## src/rtl/seq_odd_squarer.sv

```systemverilog
// Multi-cycle squarer: n*n as the running sum of the first n odd numbers.
// Optional sticky start-during-RUN flag: define SQUARER_ERROR_EN.
module seq_odd_squarer #(
  parameter int WIDTH = 8
) (
  input  logic               clock,
  input  logic               reset,
  input  logic               enable,
  input  logic               start,
  input  logic [WIDTH-1:0]   operand,
  output logic               busy,
  output logic               done,
`ifdef SQUARER_ERROR_EN
  output logic               error,
`endif
  output logic [2*WIDTH-1:0] result
);

  typedef enum logic [1:0] {
    IDLE = 2'd0,
    RUN  = 2'd1,
    DONE = 2'd2
  } state_t;

  state_t               state_q, state_d;
  logic [WIDTH-1:0]     count_q, count_d;
  logic [2*WIDTH:0]     odd_q, odd_d;
  logic [2*WIDTH-1:0]   sum_q, sum_d;
  logic [2*WIDTH-1:0]   result_q, result_d;
  logic                 done_q, done_d;
  logic                 err_q, err_d;
  logic                 accept;

  assign accept = enable && start &&
                  (state_q == IDLE || state_q == DONE);

  always_comb begin
    state_d  = state_q;
    count_d  = count_q;
    odd_d    = odd_q;
    sum_d    = sum_q;
    result_d = result_q;
    done_d   = done_q;
    err_d    = err_q;
    if (enable) begin
      done_d = 1'b0;
      unique case (state_q)
        IDLE, DONE: begin
          if (start) begin
            state_d = RUN;
            count_d = operand;
            sum_d   = '0;
            odd_d   = {{(2*WIDTH){1'b0}}, 1'b1};
          end else begin
            state_d = IDLE;
          end
        end
        RUN: begin
          if (count_q != '0) begin
            sum_d   = sum_q + odd_q[2*WIDTH-1:0];
            odd_d   = odd_q + {{(2*WIDTH-1){1'b0}}, 2'd2};
            count_d = count_q - 1'b1;
          end else begin
            result_d = sum_q;
            done_d   = 1'b1;
            state_d  = DONE;
          end
        end
        default: state_d = IDLE;
      endcase
      // an accepted start wins over setting the flag
      if (state_q == RUN && start)
        err_d = 1'b1;
      if (accept)
        err_d = 1'b0;
    end
  end

  always_ff @(posedge clock or negedge reset) begin
    if (!reset) begin
      state_q  <= IDLE;
      count_q  <= '0;
      odd_q    <= {{(2*WIDTH){1'b0}}, 1'b1};
      sum_q    <= '0;
      result_q <= '0;
      done_q   <= 1'b0;
      err_q    <= 1'b0;
    end else begin
      state_q  <= state_d;
      count_q  <= count_d;
      odd_q    <= odd_d;
      sum_q    <= sum_d;
      result_q <= result_d;
      done_q   <= done_d;
      err_q    <= err_d;
    end
  end

  assign busy   = (state_q == RUN);
  assign done   = done_q;
  assign result = result_q;

`ifdef SQUARER_ERROR_EN
  assign error = err_q;
`else
  logic unused_err;
  assign unused_err = err_q;
`endif

endmodule

```

## config.mk

```make
export PLATFORM = asap7
export DESIGN_NAME = seq_odd_squarer
export DESIGN_NICKNAME = d
export VERILOG_FILES = /design/src/rtl/seq_odd_squarer.sv
export SDC_FILE = /design/constraint.sdc
export NUM_CORES = 1
export LEC_CHECK = 0
export ABC_AREA = 1
export BUFFER_PORTS_ARGS = -buffer_cell BUFx2_ASAP7_75t_R
export CAP_MARGIN = 20
export CORE_UTILIZATION = 35
export CORNER = TC
export CTS_CLUSTER_SIZE = 40
export DETAILED_ROUTE_END_ITERATION = 12
export SLEW_MARGIN = 0
export SYNTH_ARGS = -nofsm -noshare
export SYNTH_HDL_FRONTEND = slang
export SYNTH_SLANG_ARGS = --single-unit
export TNS_END_PERCENT = 20
```

## constraint.sdc

```tcl
# times in ps, capacitances in fF
create_clock -name clock -period 350 [get_ports clock]
set_clock_uncertainty 5 [all_clocks]
set_input_delay 52.5 -clock clock [delete_from_list [all_inputs] [get_ports clock]]
set_output_delay 52.5 -clock clock [all_outputs]
set_load 0.5 [all_outputs]
```

## asap7_excerpts/config.mk

```make
# Excerpt of asap7/config.mk
# A value set with ?= is a default, which the design's own settings replace.
export DONT_USE_CELLS          = *x1p*_ASAP7* *xp*_ASAP7*
export DONT_USE_CELLS          += SDF* ICG*
export IO_PLACER_H             ?= M4
export IO_PLACER_V             ?= M5
export PLACE_DENSITY ?= 0.60
export MIN_ROUTING_LAYER       ?= M2
export MIN_CLK_ROUTING_LAYER   ?= M4
export MAX_ROUTING_LAYER       ?= M7
```

## asap7_excerpts/tech.lef

```lef
# Excerpt of asap7/lef/asap7_tech_1x_201209.lef
LAYER M1
  TYPE ROUTING ;
  DIRECTION VERTICAL ;
  PITCH 0.036 ;
  WIDTH 0.018 ;
END M1
LAYER M2
  TYPE ROUTING ;
  DIRECTION HORIZONTAL ;
  WIDTH 0.018 ;
  PITCH 0.045 0.036 ;
END M2
LAYER M3
  TYPE ROUTING ;
  DIRECTION VERTICAL ;
  PITCH 0.036 ;
  WIDTH 0.018 ;
END M3
LAYER M4
  TYPE ROUTING ;
  DIRECTION HORIZONTAL ;
  PITCH 0.048 ;
  WIDTH 0.024 ;
END M4
LAYER M5
  TYPE ROUTING ;
  DIRECTION VERTICAL ;
  PITCH 0.048 ;
  WIDTH 0.024 ;
END M5
LAYER M6
  TYPE ROUTING ;
  DIRECTION HORIZONTAL ;
  PITCH 0.064 ;
  WIDTH 0.032 ;
END M6
LAYER M7
  TYPE ROUTING ;
  DIRECTION VERTICAL ;
  PITCH 0.064 ;
  WIDTH 0.032 ;
  TYPE ROUTING ;
  DIRECTION VERTICAL ;
END M7
# Excerpt of asap7/lef/asap7sc7p5t_28_R_1x_220121a.lef
SITE asap7sc7p5t
  CLASS CORE ;
  SIZE 0.054 BY 0.270 ;
END asap7sc7p5t
```

## asap7_excerpts/setRC.tcl

```tcl
# Excerpt of asap7/setRC.tcl
# Resistance in kohm and capacitance in fF, per um of wire. Final timing uses extracted values instead.
set_layer_rc -layer M2 -resistance 4.62311E-02 -capacitance 1.84542E-01
set_layer_rc -layer M3 -resistance 3.63251E-02 -capacitance 1.53955E-01
set_layer_rc -layer M4 -resistance 2.03083E-02 -capacitance 1.89434E-01
set_layer_rc -layer M5 -resistance 1.93005E-02 -capacitance 1.71593E-01
set_layer_rc -layer M6 -resistance 1.18619E-02 -capacitance 1.76146E-01
set_layer_rc -layer M7 -resistance 1.25311E-02 -capacitance 1.47030E-01
set_wire_rc -signal -resistance 3.23151E-02 -capacitance 1.73323E-01
set_wire_rc -clock -resistance 5.13971E-02 -capacitance 1.44549E-01
```

## asap7_excerpts/cells.lib

```liberty
/* Parts of the Liberty data used for synthesis and timing (excerpt, values as in the source). It
   holds, for a selection of cell families, the type with the most instances after synthesis. Some
   cells of the worst setup path after layout are included. Some of that path's arcs have their
   delay table, with only the index points near the path's slews and loads. All files have the units
   and conditions of the first. Everything else is left out. */
/* asap7/lib/NLDM/asap7sc7p5t_INVBUF_RVT_TT_nldm_220122.lib.gz */
library (asap7sc7p5t_INVBUF_RVT_TT_nldm_211120) {
  delay_model : table_lookup;
  capacitive_load_unit (1,ff);
  leakage_power_unit : "1pW";
  time_unit : "1ps";
  voltage_unit : "1V";
  nom_temperature : 25;
  nom_voltage : 0.7;
  operating_conditions (PVT_0P7V_25C) {
    process : 1;
    temperature : 25;
    voltage : 0.7;
  }
  lu_table_template (delay_template_7x7_x1) {
    variable_1 : input_net_transition;
    variable_2 : total_output_net_capacitance;
  }
  cell (BUFx3_ASAP7_75t_R) {
    area : 0.08748;
    pin (Y) {
      direction : output;
      function : "A";
      timing () {
        related_pin : "A";
        timing_sense : positive_unate;
        timing_type : combinational;
        cell_rise (delay_template_7x7_x1) {
          index_1 ("10, 20, 40, 80");
          index_2 ("11.52, 23.04, 46.08");
          values ( \
            "31.6066, 46.9681, 77.5072", \
            "34.7612, 50.1283, 80.6707", \
            "40.228, 55.5787, 85.9752", \
            "47.4627, 62.842, 93.3083" \
          );
        }
      }
    }
    pin (A) {
      direction : input;
      capacitance : 0.62959;
    }
  }
  cell (INVx1_ASAP7_75t_R) {
    area : 0.04374;
    leakage_power () {
      value : 51.1588;
    }
    pin (Y) {
      direction : output;
      function : "!A";
    }
    pin (A) {
      direction : input;
      capacitance : 0.619928;
    }
  }
}
/* asap7/lib/NLDM/asap7sc7p5t_OA_RVT_TT_nldm_211120.lib.gz */
library (asap7sc7p5t_OA_RVT_TT_nldm_211120) {
  lu_table_template (delay_template_7x7_x1) {
    variable_1 : input_net_transition;
    variable_2 : total_output_net_capacitance;
  }
  cell (OA21x2_ASAP7_75t_R) {
    area : 0.10206;
    pin (Y) {
      direction : output;
      function : "(A1 * B) + (A2 * B)";
      timing () {
        related_pin : "A2";
        timing_sense : positive_unate;
        timing_type : combinational;
        cell_rise (delay_template_7x7_x1) {
          index_1 ("20, 40, 80");
          index_2 ("1.44, 2.88");
          values ( \
            "25.0815, 28.7889", \
            "30.4579, 34.2161", \
            "37.5219, 41.3087" \
          );
        }
      }
    }
    pin (A1) {
      direction : input;
      capacitance : 0.554684;
    }
    pin (A2) {
      direction : input;
      capacitance : 0.584891;
    }
    pin (B) {
      direction : input;
      capacitance : 0.572654;
    }
  }
  cell (OAI21x1_ASAP7_75t_R) {
    area : 0.11664;
    leakage_power () {
      value : 140.085;
    }
    pin (Y) {
      direction : output;
      function : "(!A1 * !A2) + (!B)";
    }
    pin (A1) {
      direction : input;
      capacitance : 1.1124;
    }
    pin (A2) {
      direction : input;
      capacitance : 0.952497;
    }
    pin (B) {
      direction : input;
      capacitance : 1.25069;
    }
  }
}
/* asap7/lib/NLDM/asap7sc7p5t_SEQ_RVT_TT_nldm_220123.lib */
library (asap7sc7p5t_SEQ_RVT_TT_nldm_220123) {
  lu_table_template (delay_template_7x7) {
    variable_1 : input_net_transition;
    variable_2 : total_output_net_capacitance;
  }
  cell (DFFASRHQNx1_ASAP7_75t_R) {
    area : 0.37908;
    pin (QN) {
      direction : output;
      function : "IQN";
      timing () {
        related_pin : "CLK";
        timing_sense : non_unate;
        timing_type : rising_edge;
        cell_fall (delay_template_7x7) {
          index_1 ("5, 10, 20");
          index_2 ("2.88, 5.76");
          values ( \
            "67.2161, 80.6453", \
            "68.9454, 82.3745", \
            "72.3062, 85.7377" \
          );
        }
      }
    }
    pin (CLK) {
      direction : input;
      capacitance : 0.462899;
    }
    pin (D) {
      direction : input;
      capacitance : 0.561679;
    }
    pin (RESETN) {
      direction : input;
      capacitance : 0.73979;
    }
    pin (SETN) {
      direction : input;
      capacitance : 1.07945;
    }
    ff (IQN,IQNN) {
      clear : "!SETN";
      clocked_on : "CLK";
      next_state : "!D";
      preset : "!RESETN";
    }
  }
}
/* asap7/lib/NLDM/asap7sc7p5t_SIMPLE_RVT_TT_nldm_211120.lib.gz */
library (asap7sc7p5t_SIMPLE_RVT_TT_nldm_211120) {
  lu_table_template (delay_template_7x7_x1) {
    variable_1 : input_net_transition;
    variable_2 : total_output_net_capacitance;
  }
  cell (NAND2x1_ASAP7_75t_R) {
    area : 0.08748;
    leakage_power () {
      value : 91.2355;
    }
    pin (Y) {
      direction : output;
      function : "(!A) + (!B)";
    }
    pin (A) {
      direction : input;
      capacitance : 0.990183;
    }
    pin (B) {
      direction : input;
      capacitance : 0.990331;
    }
  }
  cell (NAND2x2_ASAP7_75t_R) {
    area : 0.1458;
    pin (Y) {
      direction : output;
      function : "(!A) + (!B)";
      timing () {
        related_pin : "B";
        timing_sense : negative_unate;
        timing_type : combinational;
        cell_rise (delay_template_7x7_x1) {
          index_1 ("40, 80");
          index_2 ("1.44, 2.88, 5.76");
          values ( \
            "17.9853, 22.6464, 30.0821", \
            "24.4276, 30.8978, 40.9095" \
          );
        }
      }
    }
    pin (A) {
      direction : input;
      capacitance : 1.92205;
    }
    pin (B) {
      direction : input;
      capacitance : 2.03952;
    }
  }
  cell (NAND3x2_ASAP7_75t_R) {
    area : 0.2916;
    pin (Y) {
      direction : output;
      function : "(!A) + (!B) + (!C)";
      timing () {
        related_pin : "A";
        timing_sense : negative_unate;
        timing_type : combinational;
        cell_rise (delay_template_7x7_x1) {
          index_1 ("10, 20, 40");
          index_2 ("2.88, 5.76, 11.52, 23.04");
          values ( \
            "14.8976, 20.9829, 32.7412, 55.7795", \
            "18.3944, 24.4955, 36.3726, 59.4762", \
            "24.3837, 31.6093, 43.3951, 66.7025" \
          );
        }
      }
      timing () {
        related_pin : "C";
        timing_sense : negative_unate;
        timing_type : combinational;
        cell_rise (delay_template_7x7_x1) {
          index_1 ("40, 80, 160");
          index_2 ("2.88, 5.76");
          values ( \
            "30.3928, 36.5125", \
            "41.7098, 49.9262", \
            "57.9466, 69.4305" \
          );
        }
      }
    }
    pin (A) {
      direction : input;
      capacitance : 2.64384;
    }
    pin (B) {
      direction : input;
      capacitance : 2.58437;
    }
    pin (C) {
      direction : input;
      capacitance : 2.38467;
    }
  }
  cell (NOR2x1_ASAP7_75t_R) {
    area : 0.08748;
    pin (Y) {
      direction : output;
      function : "(!A * !B)";
      timing () {
        related_pin : "B";
        timing_sense : negative_unate;
        timing_type : combinational;
        cell_fall (delay_template_7x7_x1) {
          index_1 ("40, 80");
          index_2 ("1.44, 2.88, 5.76, 11.52");
          values ( \
            "19.5744, 26.2043, 36.3938, 55.0684", \
            "25.9605, 35.1044, 48.7026, 69.7167" \
          );
        }
      }
    }
    pin (A) {
      direction : input;
      capacitance : 1.00136;
    }
    pin (B) {
      direction : input;
      capacitance : 1.01718;
    }
  }
}
```

* Word-level counts from Yosys, hierarchy flattened
Index checks and enable logic that the tools add are counted. W data, S select, Z words.
Operators by class: add/subtract/negate cells 3, multiply operators 0, div/mod/pow operators 0, magnitude comparators 0, eq/ne operators 5, shift-type cells 0, multiplexer cells 14, bitwise gates (word level) 1, reduce and logical (&&, ||, !) cells 7
Operator list (count):
- $mux W17 | 2
- $pmux W17 S2 | 1
- $mux W16 | 2
- $pmux W16 S2 | 1
- $add A17 B2 Y17 const B | 1
- $add A16 B16 Y16 | 1
- $mux W8 | 2
- $pmux W8 S2 | 1
- $reduce_bool A8 Y1 | 1
- $sub A8 B1 Y8 const B | 1
- $ne A2 B2 Y1 const B | 2
- $pmux W2 S2 | 1
- $reduce_and A4 Y1 | 1
- $mux W1 | 3
- $reduce_and A3 Y1 | 1
- $eq A2 B1 Y1 const B | 1
- $eq A2 B2 Y1 const B | 1
- $logic_not A2 Y1 | 1
- $mux W2 | 1
- $ne A2 B1 Y1 const B | 1
- $reduce_and A2 Y1 | 1
- $reduce_bool A2 Y1 | 1
- $reduce_or A2 Y1 | 1
- $not A1 Y1 | 1
Word-level totals: register bits after elaboration 60, bits in latches 0, RAM bits 0, bits in read-only memories 0, bits of input ports 12, output and inout bits 18, memories kept 0

* Depth between registers and ports, before layout
depth after elaboration 4, depth in mapped cells 10, gate-level depth less buffers 9

* Least setup slack after synthesis
No wires, ideal clock.
kind register -> register, from register count_q[1], to register count_q[6], setup time 28.1 ps, arrival time 278.3 ps, slack 38.6 ps, cell stages (with the launch flop) 9, buffers on the path 2, period minus slack after synthesis 311.4 ps, path through DFFASRHQNx1 NAND3x2 NOR3x2 NAND3x2 OA21x2 BUFx3 BUFx3 AOI21x1 OAI21x1
Between the ends: word-level cells in the longest chain between the ends 3, elaborated cells on any way between the ends 6, classes of those cells add/sub (1); eq/ne (1); mux (2); reduce/logical (2)
RTL lines:
- start, declared | line 26 | logic [WIDTH-1:0] count_q, count_d;
- start signal, assigned | line 90 | count_q <= count_d;
- $sub A8 B1 Y8 or $reduce_bool A8 Y1 (tied branches) | line 62, 59
- $mux W8 or $ne A2 B1 Y1 (tied branches)
- $pmux W8 S2 or $reduce_and A4 Y1 (tied branches)
Parallel ways exist; a longest one is shown, timed or not. The select of a mux whose other input is x is not followed. A chain may end at the register's enable or synchronous reset.

* Final worst setup path
from register count_q[1], to register result_q[1], in the netlist result[1]
Between the ends: word-level cells in the longest chain between the ends 3
RTL lines:
- $reduce_bool A8 Y1 | line 59 | if (count_q != '0) begin
- $not A1 Y1 (no line)
- $reduce_and A3 Y1 (no line)
- end signal, assigned | line 93 | result_q <= result_d;
- end, declared | line 29 | logic [2*WIDTH-1:0] result_q, result_d;
No other way between the ends.

* The excerpt's cells in the synthesized netlist
Cells by type:
- OAI21x1 | count 97, area 11.314 µm²
- INVx1 | count 73, area 3.193 µm²
- NAND2x1 | count 71, area 6.211 µm²
- DFFASRHQNx1 | count 59, area 22.366 µm²
- NOR2x1 | count 41, area 3.587 µm²
- OA21x2 | count 17, area 1.735 µm²
- BUFx3 | count 6, area 0.525 µm²
- NAND3x2 | count 2, area 0.583 µm²
- NAND2x2 | count 1, area 0.146 µm²
- types not in the excerpt (20) | count 141, area 16.752 µm²
- all cells | count 508, area 66.412 µm²

* Cell delays on the worst setup path of the routed design
Extracted parasitics: loads include the wires, and delays are computed at the effective capacitance, not at the whole load.
Launch: kind register -> register, launch clock arrival 61.7 ps
Arcs:
- DFFASRHQNx1 | arc CLK to QN, transitions rise to fall, input wire delay 0.0 ps, slew at the input 20.0 ps, output load 5.48 fF, cell delay 84.2 ps, output arrival 145.9 ps
- NAND3x2 | arc C to Y, transitions fall to rise, input wire delay 0.4 ps, slew at the input 56.4 ps, output load 4.32 fF, cell delay 38.5 ps, output arrival 184.7 ps
- NOR3x2 | arc A to Y, transitions rise to fall, input wire delay 0.3 ps, slew at the input 40.5 ps, output load 5.10 fF, cell delay 26.2 ps, output arrival 211.2 ps
- NAND3x2 | arc A to Y, transitions fall to rise, input wire delay 0.7 ps, slew at the input 30.9 ps, output load 6.42 fF, cell delay 29.6 ps, output arrival 241.5 ps
- NOR2x1 | arc B to Y, transitions rise to fall, input wire delay 0.3 ps, slew at the input 46.9 ps, output load 4.56 fF, cell delay 33.9 ps, output arrival 275.7 ps
- NAND2x2 | arc B to Y, transitions fall to rise, input wire delay 0.3 ps, slew at the input 44.6 ps, output load 2.07 fF, cell delay 20.8 ps, output arrival 296.8 ps
- BUFx3 | arc A to Y, transitions rise to rise, input wire delay 0.2 ps, slew at the input 22.6 ps, output load 14.68 fF, cell delay 38.7 ps, output arrival 335.7 ps
- OA21x2 | arc A2 to Y, transitions rise to rise, input wire delay 1.9 ps, slew at the input 50.1 ps, output load 0.78 fF, cell delay 30.5 ps, output arrival 368.1 ps
At the end point: arrival time 368.1 ps, data required time 389.1 ps, slack 20.9 ps

==> results.cfg <==
[critical_path]
worstSetupStartpointType = register
cp_data_arrival_time_ps = 368
critPathRequiredTime_ps = 389
worstPathMaxFanout = 14
end_kind = register
critPathKind = reg -> reg

[global_routing]
overflow = 0
grt_pass1_wl_um = 2040
grt_pass1_vias = 4230
grt.total_usage_pct = 6.52
grt_start_max_net_pins = 25

[yosys]
syn_avg_cell_area_um2 = 0.131
yosys.area.top_type = DFFASRHQNx1
ys_types = 29
synth_area_leaders = DFFASRHQNx1, OAI21x1, NAND2x1
syn_area_um2 = 66.4
post-synth-top-area-fraction_pct = 33.7
ys_seq_elements = 59
syn_inst = 508
ys_seq_area_share_pct = 33.7
ys_warn_count = 1
ys.flop_type = DFFASRHQNx1
ys_async_sr_fraction_pct = 100
synth_most_common_cell = OAI21x1
synthTopCellsByCount = OAI21x1, INVx1, NAND2x1, DFFASRHQNx1, NOR2x1

[sta]
setup_violations = 0
fin_crit_ps = 329
maxSlewHeadroom_pct = 60.6
tightestPinTransition_ps = 126
worst_slack_ps = 20.9
hold_viol = 0
rsz0062_at_grt = false
fmax_ghz = 3.04
setup_tns_ps = 0
drv_slew = 0
period_share_pct = 94.0

[floorplanning]
io_pins = 30
die_h_um = 15.8
die_w_um = 15.8
start_util_pct = 35.9
coreArea_um2 = 185
num_rows = 50
fp.dieArea_um2 = 249

[routing]
vias = 4282
final_antenna_net_count = 0
wl_um = 1230
drcViolationCount = 0
drt_first_iter_violations = 44
wl_per_cell_um = 1.75
first_pass_iters = 2
via_per_inst = 6.08

[clock_network]
post_cts_resize_count = 0
clk_path_buf_depth = 2
cts_setup_buffers = 0
cts.sink_count = 59
cts_made_buffers = 9
cts_hold_buffers = 1
htreeDepth = 3
worstSkewPairLatency_ps = 62
cts.clk_slew.worst_paths_ps = 20
cts_tree = built
root_buffer = BUFx4

[place]
gp_congestion = 0.524
dpl.hpwl_um = 981
place_worst_setup_slack_ps = 25.1
dpl-instance-area_um2 = 73.6
io_buffers = 29

[pwr]
cellPowerDensity_nw_per_um2 = 11100
power_uw = 838
irDropWorstVdd_mv = 3.40
p_leak_uw = 0.0581

[worst_hold_path]
holdCritPathClass = in -> async

[run_status]
status = finished clean

[final_layout]
utilization_pct = 40.7
syn2layout_area_growth_pct = 13.6
fillerInstances = 966
antenna_cells = 0
stdcell_area_um2 = 75.4
fin_nets = 614
layout-drive-gt1-share_pct = 23.5

[job]
cap_violations = 0
per-layer routing:
metal  routed length [µm]  global-route usage [%]  up-vias
M5                     21                    1.31        0
M7                      0                       0        -
M2                    476                    14.1     2404
M6                      0                       0        0
M3                    645                    14.0      138
M4                     88                    2.08       18
M1                      -                       -     1722
registers in the layout (all words and copies together) (netlist names):
| register | flops |
|---|---|
| odd_q | 16 |
| sum_q | 16 |
| done | 1 |
| state_q | 2 |
| result | 16 |
| count_q | 8 |
final cells by class:
type,instances,area (µm²),area share (%)
clock buffers,13,1.57,2.09
clock inverters,1,0.0729,0.0967
inverters,76,3.40,4.50
multi-input cells,345,38.2,50.7
flip-flops and latches,59,22.4,29.7
well taps,100,2.92,3.87
tie cells,59,2.58,3.42
repair buffers,51,4.30,5.70
power by group:
group	leakage [µW]	switching, µW	internal [µW]
Clock	0.00207	70.3	83.2
Combinational	0.0463	223	170
Sequential	0.00970	62.5	229
Total	0.0581	356	483
critical path: stages (launching register included):
cell and delay, ps:
DFFASRHQNx1 84, NAND3x2 38, NOR3x2 26, NAND3x2 30, NOR2x1 34, NAND2x2 21
BUFx3 39, OA21x2 30
stage by stage:
step | cells | hold slack [ps]
2_1_floorplan | 566 | 20.8
6_report | 704 | 13.5
3_3_place_gp | 688 | 52.2
3_5_place_dp | 688 | 52.2
4_1_cts | 703 | 1.23
5_1_grt | 704 | 12.1
path summary, 6_finish.rpt:
path                                        start                      to  slack (ps)  depth (start not counted)
hold / removal                              reset  result[14]$_DFFE_PN0P_          13                          2
hold reg to reg                  done$_DFFE_PN0P_        done$_DFFE_PN0P_          52                          1
setup / recovery           count_q[1]$_DFFE_PN0P_   result[1]$_DFFE_PN0P_          21                          7
setup reg to reg           count_q[1]$_DFFE_PN0P_   result[1]$_DFFE_PN0P_          21                          7
min in group clock                     operand[3]  count_q[3]$_DFFE_PN0P_          19                          4
max in group asynchronous                   reset  count_q[6]$_DFFE_PN0P_         241                          3
placed cells by master (no fill, tap or decap), drive strengths merged, types with 5 or more instances in the layout:
cell	netlist	layout
NAND3	7	7
OA21	17	17
DFFASRHQN	59	59
NAND2	72	72
AND2	18	18
OAI21	97	97
OR3	5	5
NOR2	43	43
AO21	11	11
XNOR2	6	6
XOR2	25	25
TIEHI	1	59
BUF	27	64
AOI21	29	29
NOR3	7	7
INV	76	77
AND3	5	5
kinds of logic after synthesis:
family	Yosys count	synth area share [%]
adders and majority gates	1	0.307
and+or+nand+nor	159	23.6
DFF	59	33.7
xor gates and xnor gates	31	7.49
other	1	0.0659
buffers and inverters	103	8.72
AOI/OAI and AO/OA	154	26.2
No activity file was read; power rests on OpenSTA's default activity.
